### src/rtl/fifo_rd_drain.sv
`default_nettype none
// ============================================================================
//  Module      : fifo_rd_drain
//  Description : Read-side consumer for the dual-clock FIFO. It pops through
//                the FIFO read port, prefetches into a small local buffer and
//                presents a valid/ready stream with a per-frame last marker.
//  Revision    : 1.0 - initial release
// ============================================================================
module fifo_rd_drain #(
    parameter int DSIZE     = 12,
    parameter int RD_LAT    = 1,
    parameter int BUF_DEPTH = 2,
    parameter int FRAME_LEN = 8
) (
    input  logic             rclk,
    input  logic             rrst,
    input  logic             en,
    input  logic             rempty,
    input  logic [DSIZE-1:0] rdata,
    output logic             rinc,
    output logic             m_valid,
    input  logic             m_ready,
    output logic [DSIZE-1:0] m_data,
    output logic             m_last,
    output logic             busy
);

    localparam int c_PTR_W = (BUF_DEPTH > 1) ? $clog2(BUF_DEPTH) : 1;
    localparam int c_CNT_W = $clog2(BUF_DEPTH + 1);
    localparam int c_IDX_W = (FRAME_LEN > 1) ? $clog2(FRAME_LEN) : 1;
    localparam int c_FLT_W = $clog2(RD_LAT + 1);

    typedef enum logic [1:0] {
        S_IDLE  = 2'd0,
        S_RUN   = 2'd1,
        S_DRAIN = 2'd2
    } state_t;

    state_t             state_q, state_d;
    logic [RD_LAT-1:0]  pipe_q, pipe_d;
    logic [DSIZE-1:0]   buf_q [BUF_DEPTH];
    logic [c_PTR_W-1:0] wr_ptr_q, wr_ptr_d;
    logic [c_PTR_W-1:0] rd_ptr_q, rd_ptr_d;
    logic [c_CNT_W-1:0] cnt_q, cnt_d;
    logic [c_IDX_W-1:0] idx_q, idx_d;

    logic [c_FLT_W-1:0] w_inflight;
    logic               w_land;
    logic               w_pop;
    logic [31:0]        w_occ;
    logic               w_credit;

    function automatic logic [c_PTR_W-1:0] ptr_inc(input logic [c_PTR_W-1:0] p);
        return (p == c_PTR_W'(BUF_DEPTH - 1)) ? '0 : p + c_PTR_W'(1);
    endfunction

    // Tap of the read-latency pipe marks the word landing on this edge.
    generate
        if (RD_LAT == 1) begin : g_pipe_one
            assign pipe_d = rinc;
        end else begin : g_pipe_shift
            assign pipe_d = {pipe_q[RD_LAT-2:0], rinc};
        end
    endgenerate

    always_comb begin
        w_inflight = '0;
        for (int i = 0; i < RD_LAT; i++) begin
            w_inflight = w_inflight + c_FLT_W'(pipe_q[i]);
        end
    end

    assign w_land = pipe_q[RD_LAT-1];
    assign w_pop  = m_valid & m_ready;

    // A slot freed by this cycle's pop is reusable now; without that credit
    // the steady state would stall every other cycle at BUF_DEPTH = RD_LAT+1.
    assign w_occ    = 32'(cnt_q) + 32'(w_inflight) - {31'd0, w_pop};
    assign w_credit = (w_occ < 32'(BUF_DEPTH));
    assign rinc     = (state_q == S_RUN) && !rempty && w_credit;

    always_comb begin
        state_d = state_q;
        case (state_q)
            S_IDLE:  if (en) state_d = S_RUN;
            S_RUN:   if (!en) state_d = S_DRAIN;
            S_DRAIN: begin
                if (en) begin
                    state_d = S_RUN;
                end else if ((w_inflight == '0) && (cnt_q == '0)) begin
                    state_d = S_IDLE;
                end
            end
            default: state_d = S_IDLE;
        endcase

        wr_ptr_d = w_land ? ptr_inc(wr_ptr_q) : wr_ptr_q;
        rd_ptr_d = w_pop  ? ptr_inc(rd_ptr_q) : rd_ptr_q;

        case ({w_land, w_pop})
            2'b10:   cnt_d = cnt_q + c_CNT_W'(1);
            2'b01:   cnt_d = cnt_q - c_CNT_W'(1);
            default: cnt_d = cnt_q;
        endcase

        idx_d = idx_q;
        if (w_pop) begin
            idx_d = (idx_q == c_IDX_W'(FRAME_LEN - 1)) ? '0 : idx_q + c_IDX_W'(1);
        end
    end

    always_ff @(posedge rclk) begin
        if (rrst) begin
            state_q  <= S_IDLE;
            pipe_q   <= '0;
            wr_ptr_q <= '0;
            rd_ptr_q <= '0;
            cnt_q    <= '0;
            idx_q    <= '0;
            for (int i = 0; i < BUF_DEPTH; i++) begin
                buf_q[i] <= '0;
            end
        end else begin
            state_q  <= state_d;
            pipe_q   <= pipe_d;
            wr_ptr_q <= wr_ptr_d;
            rd_ptr_q <= rd_ptr_d;
            cnt_q    <= cnt_d;
            idx_q    <= idx_d;
            if (w_land) begin
                buf_q[wr_ptr_q] <= rdata;
            end
        end
    end

    assign m_valid = (cnt_q != '0);
    assign m_data  = buf_q[rd_ptr_q];
    assign m_last  = m_valid && (idx_q == c_IDX_W'(FRAME_LEN - 1));
    assign busy    = (state_q != S_IDLE) || (w_inflight != '0) || m_valid;

endmodule
`default_nettype wire

### config.mk
export PLATFORM = asap7
export DESIGN_NAME = fifo_rd_drain
export DESIGN_NICKNAME = d
export VERILOG_FILES = /design/src/rtl/fifo_rd_drain.sv
export SDC_FILE = /design/constraint.sdc
export NUM_CORES = 1
export LEC_CHECK = 0
export BUFFER_PORTS_ARGS = -buffer_cell BUFx2_ASAP7_75t_R
export CORE_MARGIN = 1
export CORE_UTILIZATION = 45
export CORNER = TC
export CTS_CLUSTER_DIAMETER = 50
export DETAILED_ROUTE_END_ITERATION = 10
export PLACE_DENSITY = 0.68
export SLEW_MARGIN = 20
export SYNTH_ARGS = -nofsm -noshare
export SYNTH_HDL_FRONTEND = slang
export SYNTH_SLANG_ARGS = --single-unit
### constraint.sdc
# times in ps, capacitances in fF
create_clock -name rclk -period 216 [get_ports rclk]
set_input_delay 10.8 -clock rclk [delete_from_list [all_inputs] [get_ports rclk]]
set_output_delay 10.8 -clock rclk [all_outputs]
set_load 1 [all_outputs]
==> metrics.md, run 1 <==
| Metric | Value |
|---|---|
| Status | finished with violations |
| Failing checks | negative setup slack |
| Vias in the first global route | 1,739 |
| Area grow syn2layout | 31.5% |
| Routed WL per cell | 1.42 um |
| Clk Latency, worst-skew pair | 52 ps |
| Global-route wire length before repair | 711 um |
| Diode count | 0 |
| Worst Tran Pin Value | 69.3 ps |
| Final ANT Viol Nets | 0 |
| Clock transition at path regs | 33 ps |
| CP max stage delay | 72 ps |
| Longest Clk Path Bufs | 2 |
| Seq/Total Area, Yosys | 0.432 |
| Setup tns final | -66.2 ps |
| Gpl congestion | 0.522 |
| HP Class | in2reg |
| Post-Syn Area | 23.6 um^2 |
| Fin util | 0.616 |
| Fmax | 4.28 GHz |
| Prevailing post-synth register cell | DFFHQNx1 |
| Port Buffers | 32 |
| CP bufs+invs | 1 |
| CTS tree | built |
| Initial cell density of the core | 0.468 |
| Final Max Tran Viols | 0 |
| Core footprint | 50.4 um^2 |
| Final WS setup | -17.6 ps |
| Die W | 9.24 um |
| 1st-iter DRT viols | 14 |
| Nets | 268 |
| Max Cap Viol | 0 |
| Syn avg cell area | 0.130 um^2 |
| Pwr/cell area | 13,400 nW/um^2 |
| Distinct cells, synth | 25 |
| Synthesized instance count | 181 |
| Die Y | 9.24 um |
| Setup crit start kind | flop |
| Cts bufs inserted | 5 |
| Final period util | 1.08 |
| CP max-delay cell | DFFHQNx1 |
| Via density | 5.70 |
| Worst Skew | 4.09 ps |
| CP max FO | 5 |
| Worst hold-check slack | 4.67 ps |
| Pre-antenna DRT Iters | 3 |
| Crit path time final | 234 ps |
| Ys async rst share | 0 |
| Root Driver | BUFx2 |
| Area share of the leading cell type in the synthesized netlist | 0.432 |
| Total GRT Usage | 0.0637 |
| CP cell instances | OA21x2, AO21x1, AND4x1, BUFx3 |
| Vias | 1,734 |
| Largest net degree at the start of global routing | 25 |
| Drt drc | 0 |
| Synth Register Bits | 35 |
| DRT Wirelength | 431 um |
| Layout fillers | 280 |
| # rows | 26 |
| Maximum VDD drop | 3.44 mV |
| CP delay by family, top | flip-flops |
| Placed wire-length estimate | 285 um |
| Share of cells above drive strength 1 | 0.472 |
| Setup Crit Path Kind | reg2out |
| Die ar. | 85.5 um^2 |
| Clk sink count | 35 |
| Placed Instance Area | 26.6 um^2 |
| Top cells by area, synth | DFFHQNx1 (43%), OA21x2 (11%), AO22x1 (6.7%), OAI21x1 (6.4%), INVx1 (5.9%) |
| Cell taking the most area after synthesis | DFFHQNx1 |
| RSZ-0062 raised after global routing | yes |
| Cell with the most instances after synthesis | DFFHQNx1 |
| Syn nets | 198 |
| Final instance area | 31.1 um^2 |
| Leak | 31.3 nW |
| Ports | 33 |
| Max-slew headroom | 0.783 |
| CP endpoint kind | primary output |
| Final Hold Fails | 0 |
| GRT overflow | 0 |
| Synth warn | 1 |
| H-tree Lvls | 2 |
| Synth cell count leaders | DFFHQNx1 (35), INVx1 (32), OA21x2 (26), NAND2x1 (14), OAI21x1 (13) |
| CP Data Required Time | 205 ps |
| Worst EP arrival | 223 ps |
| Final setup violation count | 10 |
[sequential cells by signal, indices dropped and copies added, names as in the netlist, named ones only]
signal and count:
buf_q 24, rd_ptr_q 1, idx_q 3, cnt_q 2, state_q 2, wr_ptr_q 1, pipe_q 1
[cells in the final DEF, fill, tap and decap left out, types with 2 or more instances in the layout]
cell / count
BUFx2: 66
DFFHQNx1: 34
INVx1: 32
OA21x2: 26
NAND2x1: 13
OAI21x1: 13
AO22x1: 12
BUFx3: 11
AND3x1: 7
AO21x1: 5
NOR2x1: 4
OR4x1: 3
OR3x1: 3
AND5x1: 3
BUFx10: 3
AOI21x1: 2
BUFx6f: 2
[power breakdown]
group	internal [mW]	switching, mW	leakage (nW)
Clock	0.0932	0.0662	1.43
Combinational	0.0331	0.0248	22.1
Sequential	0.196	0.00340	7.75
[stage by stage]
| stage | worst slack (ps) | instances | power (mW) |
|---|---|---|---|
| after floorplan | 19.6 | 181 | 0.239 |
| after global placement | 17.8 | 258 | 0.253 |
| after detailed placement | 13.5 | 258 | 0.253 |
| after CTS | -18.0 | 299 | 0.416 |
| after global routing | -27.1 | 304 | 0.427 |
| final | -17.6 | 304 | 0.417 |
[layer usage]
layer | track usage | wire length, um | vias to the layer above
M1 | - | - | 738
M2 | 0.123 | 167 | 900
M3 | 0.132 | 214 | 72
M4 | 0.0279 | 27 | 24
M5 | 0.0276 | 21 | 0
M6 | 0 | 0 | 0
M7 | 0 | 0 | -
[repair_timing]
action / CTS / global route
setup buffers: 2 / 3
pin swaps: 2 / 1
gates cloned: 0 / 2
hold buffers: 31 / 0
setup endpoints to repair: 15 / 34
gates resized for setup: 8 / 8
endpoints found under the hold margin: 28 / 0
[worst register-to-register path: stages (launching register included)]
cell	delay, ps
DFFHQNx2	74
BUFx6f	25
OR3x2	42
BUFx10	30
OAI21x1	11
OA21x2	23
[cell type report]
cell class                      instances  area, um^2  share of cell area
Timing Repair Buffer                   76        6.15               0.198
Sequential cell                        35        10.2               0.329
Multi-Input combinational cell        100        10.6               0.342
Clock buffer                            8        1.08              0.0347
Inverter                               33        1.46              0.0469
Tap cell                               52        1.52              0.0488
[logic make-up (layout without fill, tap and decap cells)]
logic type                Yosys count  count (layout)  synth area share
buffers and inverters              46             117             0.123
and+or+nand+nor                    38              38             0.147
AOI/OAI and AO/OA                  60              60             0.284
DFF                                35              35             0.432
xor gates and xnor gates            2               2            0.0136
[path summary, 6_finish.rpt]
kind	startpoint	end	depth (start not counted)	slack [ps]
worst min-delay path	rrst	state_q[1]	4	5
worst max register to register	pipe_q	buf_q[1][0]	5	0.4
worst min register to register	buf_q[1][4]	buf_q[1][4]	2	64
worst max-delay path	cnt_q[1]	rinc	4	-18
(Power assumes the default switching activity.)
==> inputs of run 2 (changes only) <==
BUFFER_PORTS_ARGS = -buffer_cell BUFx4_ASAP7_75t_R   (was -buffer_cell BUFx2_ASAP7_75t_R)
CORE_ASPECT_RATIO = 1.2   (was default)
==> metrics.md, run 2 (synthesis results as in run 1) <==
| Metric | Value |
|---|---|
| Fin cells | 317 (was 304) |
| Root Driver | BUFx2 (unchanged) |
| Placed wire-length estimate | 287 um (was 285 um) |
| M2 WL | 173 um (was 167 um) |
| Die ar. | 85.6 um^2 (was 85.5 um^2) |
| Longest Clk Path Bufs | 2 (unchanged) |
| Gpl congestion | 0.491 (was 0.522) |
| Fmax | 4.24 GHz (was 4.28 GHz) |
| Hold Path End | state_q[1] (unchanged) |
| Layout fillers | 281 (was 280) |
| Ports | 33 (unchanged) |
| Final period util | 1.09 (was 1.08) |
| Setup crit start kind | flop (unchanged) |
| DRT Wirelength | 471 um (was 431 um) |
| Sw frac | 0.250 (was 0.227) |
| Clock network power share | 0.301 (was 0.383) |
| Vias in the first global route | 1,664 (was 1,739) |
| Worst Skew | 4.66 ps (was 4.09 ps) |
| Tot Pwr | 0.396 mW (was 0.417 mW) |
| Via density | 5.61 (was 5.70) |
| Worst hold-check slack | 2.90 ps (was 4.67 ps) |
| Worst Tran Pin Value | 72.6 ps (was 69.3 ps) |
| Global-route wire length before repair | 736 um (was 711 um) |
| Routed M3 length | 248 um (was 214 um) |
| Pre-antenna DRT Iters | 2 (was 3) |
| Clk Latency, worst-skew pair | 53 ps (was 52 ps) |
| HP Class | in2reg (unchanged) |
| Final WS setup | -19.7 ps (was -17.6 ps) |
| Pwr/cell area | 11,800 nW/um^2 (was 13,400 nW/um^2) |
| Top sig layer | M5 (unchanged) |
| Hold Path Stages | 4 (unchanged) |
| Nets | 275 (was 268) |
| Core footprint | 51.2 um^2 (was 50.4 um^2) |
| 1st-iter DRT viols | 16 (was 14) |
| Largest registers | buf_q: 24 flops, idx_q: 3 flops (unchanged) |
| CP max FO | 4 (was 5) |
| Maximum VDD drop | 2.70 mV (was 3.44 mV) |
| CP Data Required Time | 205 ps (about the same) |
| CTS tree | built (unchanged) |
| Flop-to-flop setup slack | 6 ps (was 0.4 ps) |
| Diode count | 0 (unchanged) |
| R2r endpoint | buf_q[1][1] (was buf_q[1][0]) |
| M4 wire length | 31 um (was 27 um) |
| Most frequent cells in the layout | BUFx2 (41), DFFHQNx1 (35), INVx1 (32), OA21x2 (26) (was BUFx2 (66), DFFHQNx1 (34), INVx1 (32), OA21x2 (26)) |
| Largest net degree at the start of global routing | 25 (unchanged) |
| Internal Pwr Total | 0.297 mW (was 0.322 mW) |
| Final setup violation count | 15 (was 10) |
| Max-slew headroom | 0.773 (was 0.783) |
| RSZ-0062 raised after global routing | yes (unchanged) |
| # rows | 29 (was 26) |
| Die Y | 9.94 um (was 9.24 um) |
| Initial cell density of the core | 0.462 (was 0.468) |
| Leak | 36.1 nW (was 31.3 nW) |
| Die W | 8.61 um (was 9.24 um) |
| Setup WS pre-CTS | 20.5 ps (was 13.5 ps) |
| Reg2Reg Depth | 5 (unchanged) |
| Cts bufs inserted | 5 (unchanged) |
| Routed WL per cell | 1.49 um (was 1.42 um) |
| Logic pwr share | 0.195 (was 0.139) |
| Seq pwr share | 0.504 (was 0.478) |
| Max Cap Viol | 0 (unchanged) |
| GRT overflow | 0 (unchanged) |
| Worst EP arrival | 225 ps (was 223 ps) |
| Max reg flops | 24 (unchanged) |
| Setup Crit Path Kind | reg2out (unchanged) |
| Status | finished with violations (unchanged) |
| Hold Path Origin | en (was rrst) |
| Clock transition at path regs | 32 ps (was 33 ps) |
| Clk sink count | 35 (unchanged) |
| Total GRT Usage | 0.0662 (was 0.0637) |
| CP endpoint kind | primary output (unchanged) |
| Failing checks | negative setup slack (unchanged) |
| Final Hold Fails | 0 (unchanged) |
| Placed cell count | 264 (was 258) |
| Switching power | 0.0993 mW (was 0.0944 mW) |
| Commonest non-fill, non-tap cell in the layout | BUFx2 (unchanged) |
| Vias | 1,778 (was 1,734) |
| Crit path time final | 236 ps (was 234 ps) |
| Biggest register | buf_q (unchanged) |
| Port Buffers | 32 (unchanged) |
| Final ANT Viol Nets | 0 (unchanged) |
| Share of cells above drive strength 1 | 0.517 (was 0.472) |
| Area grow syn2layout | 41.8% (was 31.5%) |
| H-tree Lvls | 2 (unchanged) |
| Worst r2r src | pipe_q (unchanged) |
| Final Max Tran Viols | 0 (unchanged) |
| Drt drc | 0 (unchanged) |
run 2: power by group through the flow:
stage	clock network [mW]	logic, mW	registers (mW)
2_1_floorplan	0	0.0317	0.207
3_3_place_gp	0	0.0518	0.207
3_5_place_dp	0	0.0523	0.208
4_1_cts	0.120	0.0658	0.199
5_1_grt	0.125	0.0808	0.200
6_report	0.119	0.0772	0.200
run 2: area by class of cell:
class                   instances  area [um^2]  area share
flip-flops and latches         35         10.2       0.305
repair buffers                 83         8.14       0.243
well taps                      58         1.69      0.0505
multi-input cells             100         11.2       0.334
clock buffers                   7        0.685      0.0205
clock inverters                 1       0.0729     0.00218
inverters                      33         1.50      0.0448
run 2: per-stage QoR:
step                      instance area, um^2  setup TNS (ps)  utilization
after global placement                   27.7               0        0.541
after CTS                                31.4           -73.9        0.615
after detailed placement                 27.7               0        0.541
after global routing                     33.5            -327        0.655
final                                    33.5            -188        0.655
after floorplan                          23.6               0            -
run 2: routing by layer:
layer  up-vias  global-route usage
M1         752                   -
M2         927               0.132
M3          78               0.140
M4          21              0.0256
M5           0              0.0237
M6           0                   0
M7           -                   0
run 2: how the worst max path moves through the flow:
stage	start	endpoint	slack [ps]	cells past startpoint
2_1_floorplan	pipe_q	buf_q[1][10]	20	6
3_3_place_gp	cnt_q[1]	idx_q[1]	26	4
3_5_place_dp	cnt_q[1]	idx_q[1]	20	4
4_1_cts	cnt_q[1]	rinc	-20	4
5_1_grt	pipe_q	busy	-30	5
6_report	pipe_q	busy	-20	5
run 2: critical path: stages (launching register included):
cell and delay, ps:
DFFHQNx1 67, BUFx3 25, AND3x1 28, AND3x1 26, INVx1 10, BUFx4f 18
run 2: what timing repair did:
| item | 4_1_cts | 5_1_grt |
|---|---|---|
| resized for setup | 13 | 40 |
| pin swaps | 3 | 7 |
| gates cloned | 0 | 3 |
| endpoints found under the hold margin | 28 | 5 |
| setup endpoints to repair | 16 | 16 |
| hold buffers | 30 | 5 |
| setup buffers | 6 | 1 |
==> inputs of run 3 (changes only) <==
CELL_PAD_IN_SITES_DETAIL_PLACEMENT = 1   (was default)
CELL_PAD_IN_SITES_GLOBAL_PLACEMENT = 1   (was default)
CORE_ASPECT_RATIO = default   (was 1.2)
CORE_UTILIZATION = 43   (was 45)
PLACE_DENSITY = default   (was 0.68)
PLACE_DENSITY_LB_ADDON = 0.1   (was default)
==> metrics.md, run 3 (synthesis results as in run 1) <==
| Metric | Value |
|---|---|
| Share of cells above drive strength 1 | 0.504 (was 0.517) |
| Max reg flops | 24 (unchanged) |
| Max Cap Viol | 0 (unchanged) |
| CP max stage delay | 72 ps (was 67 ps) |
| RSZ-0062 raised after global routing | yes (unchanged) |
| # rows | 27 (was 29) |
| Setup tns final | -240 ps (was -188 ps) |
| DRT Wirelength | 487 um (was 471 um) |
| Final Hold Fails | 0 (unchanged) |
| Total GRT Usage | 0.0734 (was 0.0662) |
| Via density | 5.81 (was 5.61) |
| Vias in the first global route | 1,892 (was 1,664) |
| Clk sink count | 35 (unchanged) |
| Final WS setup | -28.1 ps (was -19.7 ps) |
| CP cell instances | BUFx3, AND3x1, AND3x1, INVx1, BUFx4f (unchanged) |
| Final Max Tran Viols | 0 (unchanged) |
| Failing checks | negative setup slack (unchanged) |
| Worst Tran Pin Value | 77.4 ps (was 72.6 ps) |
| Clk Latency, worst-skew pair | 54 ps (was 53 ps) |
| Port Buffers | 32 (unchanged) |
| Ports | 33 (unchanged) |
| Initial cell density of the core | 0.441 (was 0.462) |
| Core footprint | 53.5 um^2 (was 51.2 um^2) |
| H-tree Lvls | 2 (unchanged) |
| Worst Skew | 4.56 ps (was 4.66 ps) |
| Crit path time final | 244 ps (was 236 ps) |
| Gpl congestion | 0.523 (was 0.491) |
| Cts bufs inserted | 5 (unchanged) |
| Largest registers | buf_q: 24 flops, idx_q: 3 flops (unchanged) |
| Fin util | 0.612 (was 0.655) |
| CTS tree | built (unchanged) |
| Final setup violation count | 15 (unchanged) |
| Root Driver | BUFx2 (unchanged) |
| Max-slew headroom | 0.758 (was 0.773) |
| Die Y | 9.41 um (was 9.94 um) |
| Longest Clk Path Bufs | 2 (unchanged) |
| Setup WS pre-CTS | 21.1 ps (was 20.5 ps) |
| Status | finished with violations (unchanged) |
| Fin cells | 302 (was 317) |
| Leak | 35.3 nW (was 36.1 nW) |
| Diode count | 0 (unchanged) |
| CP max-delay cell | DFFHQNx1 (unchanged) |
| GRT overflow | 0 (unchanged) |
| Final period util | 1.13 (was 1.09) |
| Routed WL per cell | 1.61 um (was 1.49 um) |
| 1st-iter DRT viols | 3 (was 16) |
| Most frequent cells in the layout | DFFHQNx1 (35), BUFx2 (35), INVx1 (32), OA21x2 (26), BUFx4 (16) (was BUFx2 (41), DFFHQNx1 (35), INVx1 (32), OA21x2 (26)) |
| Die ar. | 88.6 um^2 (was 85.6 um^2) |
| Setup Crit Path Kind | reg2out (unchanged) |
| Global-route wire length before repair | 816 um (was 736 um) |
| Largest net degree at the start of global routing | 25 (unchanged) |
| Final ANT Viol Nets | 0 (unchanged) |
| Setup crit start kind | flop (unchanged) |
| Maximum VDD drop | 4.66 mV (was 2.70 mV) |
| HP Class | in2reg (unchanged) |
| Vias | 1,754 (was 1,778) |
| Tot Pwr | 0.417 mW (was 0.396 mW) |
| CP max FO | 5 (was 4) |
| Drt drc | 0 (unchanged) |
| Biggest register | buf_q (unchanged) |
| Worst EP arrival | 233 ps (was 225 ps) |
| Pre-antenna DRT Iters | 2 (unchanged) |
| Fmax | 4.10 GHz (was 4.24 GHz) |
| Clock transition at path regs | 36 ps (was 32 ps) |
| Placed cell count | 260 (was 264) |
| Nets | 264 (was 275) |
| Die W | 9.41 um (was 8.61 um) |
| Placed wire-length estimate | 323 um (was 287 um) |
| CP Data Required Time | 205 ps (about the same) |
| Most used cell, CP | AND3x1 (unchanged) |
| CP endpoint kind | primary output (unchanged) |
| Layout fillers | 407 (was 281) |
| Pwr/cell area | 12,700 nW/um^2 (was 11,800 nW/um^2) |
| Area grow syn2layout | 38.6% (was 41.8%) |
==> run 3: worst paths after layout <==
check,start,end,slack [ps],depth (start not counted)
worst max-delay path,pipe_q,busy,-28,5
worst min-delay path,rempty,pipe_q,2,4
worst max register to register,pipe_q,buf_q[1][10],0.3,5
worst min register to register,rd_ptr_q,flop,63,2
==> run 3: worst max-delay path, delay by kind of cell, from the launching register on <==
family,cells,cell delay [ps]
flip-flops,1,72
AND/OR/NAND/NOR,2,54
buffers and inverters,3,53
==> run 3: cell type report <==
class / instances / area [um^2] / area share
repair buffers: 72 / 7.26 / 0.222
flip-flops and latches: 35 / 10.2 / 0.312
inverters: 33 / 1.49 / 0.0454
clock buffers: 6 / 0.802 / 0.0245
multi-input cells: 100 / 11.3 / 0.344
clock inverters: 2 / 0.146 / 0.00445
well taps: 54 / 1.57 / 0.0481
==> run 3: repair_timing <==
action	CTS	global route
cloned	2	0
setup endpoints to repair	16	18
hold endpoints to repair	28	0
pin swaps	10	8
setup buffers	2	0
hold buffers	30	0
resized for setup	44	9
==> run 3: routing by layer <==
metal | wire, um | part of all wire | global-route usage | up-vias
M1 | - | - | - | 730
M4 | 22 | 0.045 | 0.0247 | 26
M3 | 276 | 0.57 | 0.172 | 56
M5 | 20 | 0.041 | 0.0302 | 0
M6 | 0 | 0 | 0 | 0
M2 | 168 | 0.34 | 0.126 | 942
M7 | 0 | 0 | 0 | -
==> run 3: per-stage QoR <==
step | hold WS (ps) | instance area [um^2]
final | 2.09 | 32.7
after global routing | 1.98 | 32.7
after CTS | 1.74 | 32.4
after detailed placement | 32.6 | 27.6
after global placement | 31.6 | 27.6
after floorplan | 7.27 | 23.6
==> run 3: power by group <==
group          total [mW]  internal (mW)  switching [mW]
Clock               0.145         0.0732          0.0720
Sequential          0.200          0.196         0.00419
Combinational      0.0719         0.0439          0.0280
Total               0.417          0.313           0.104
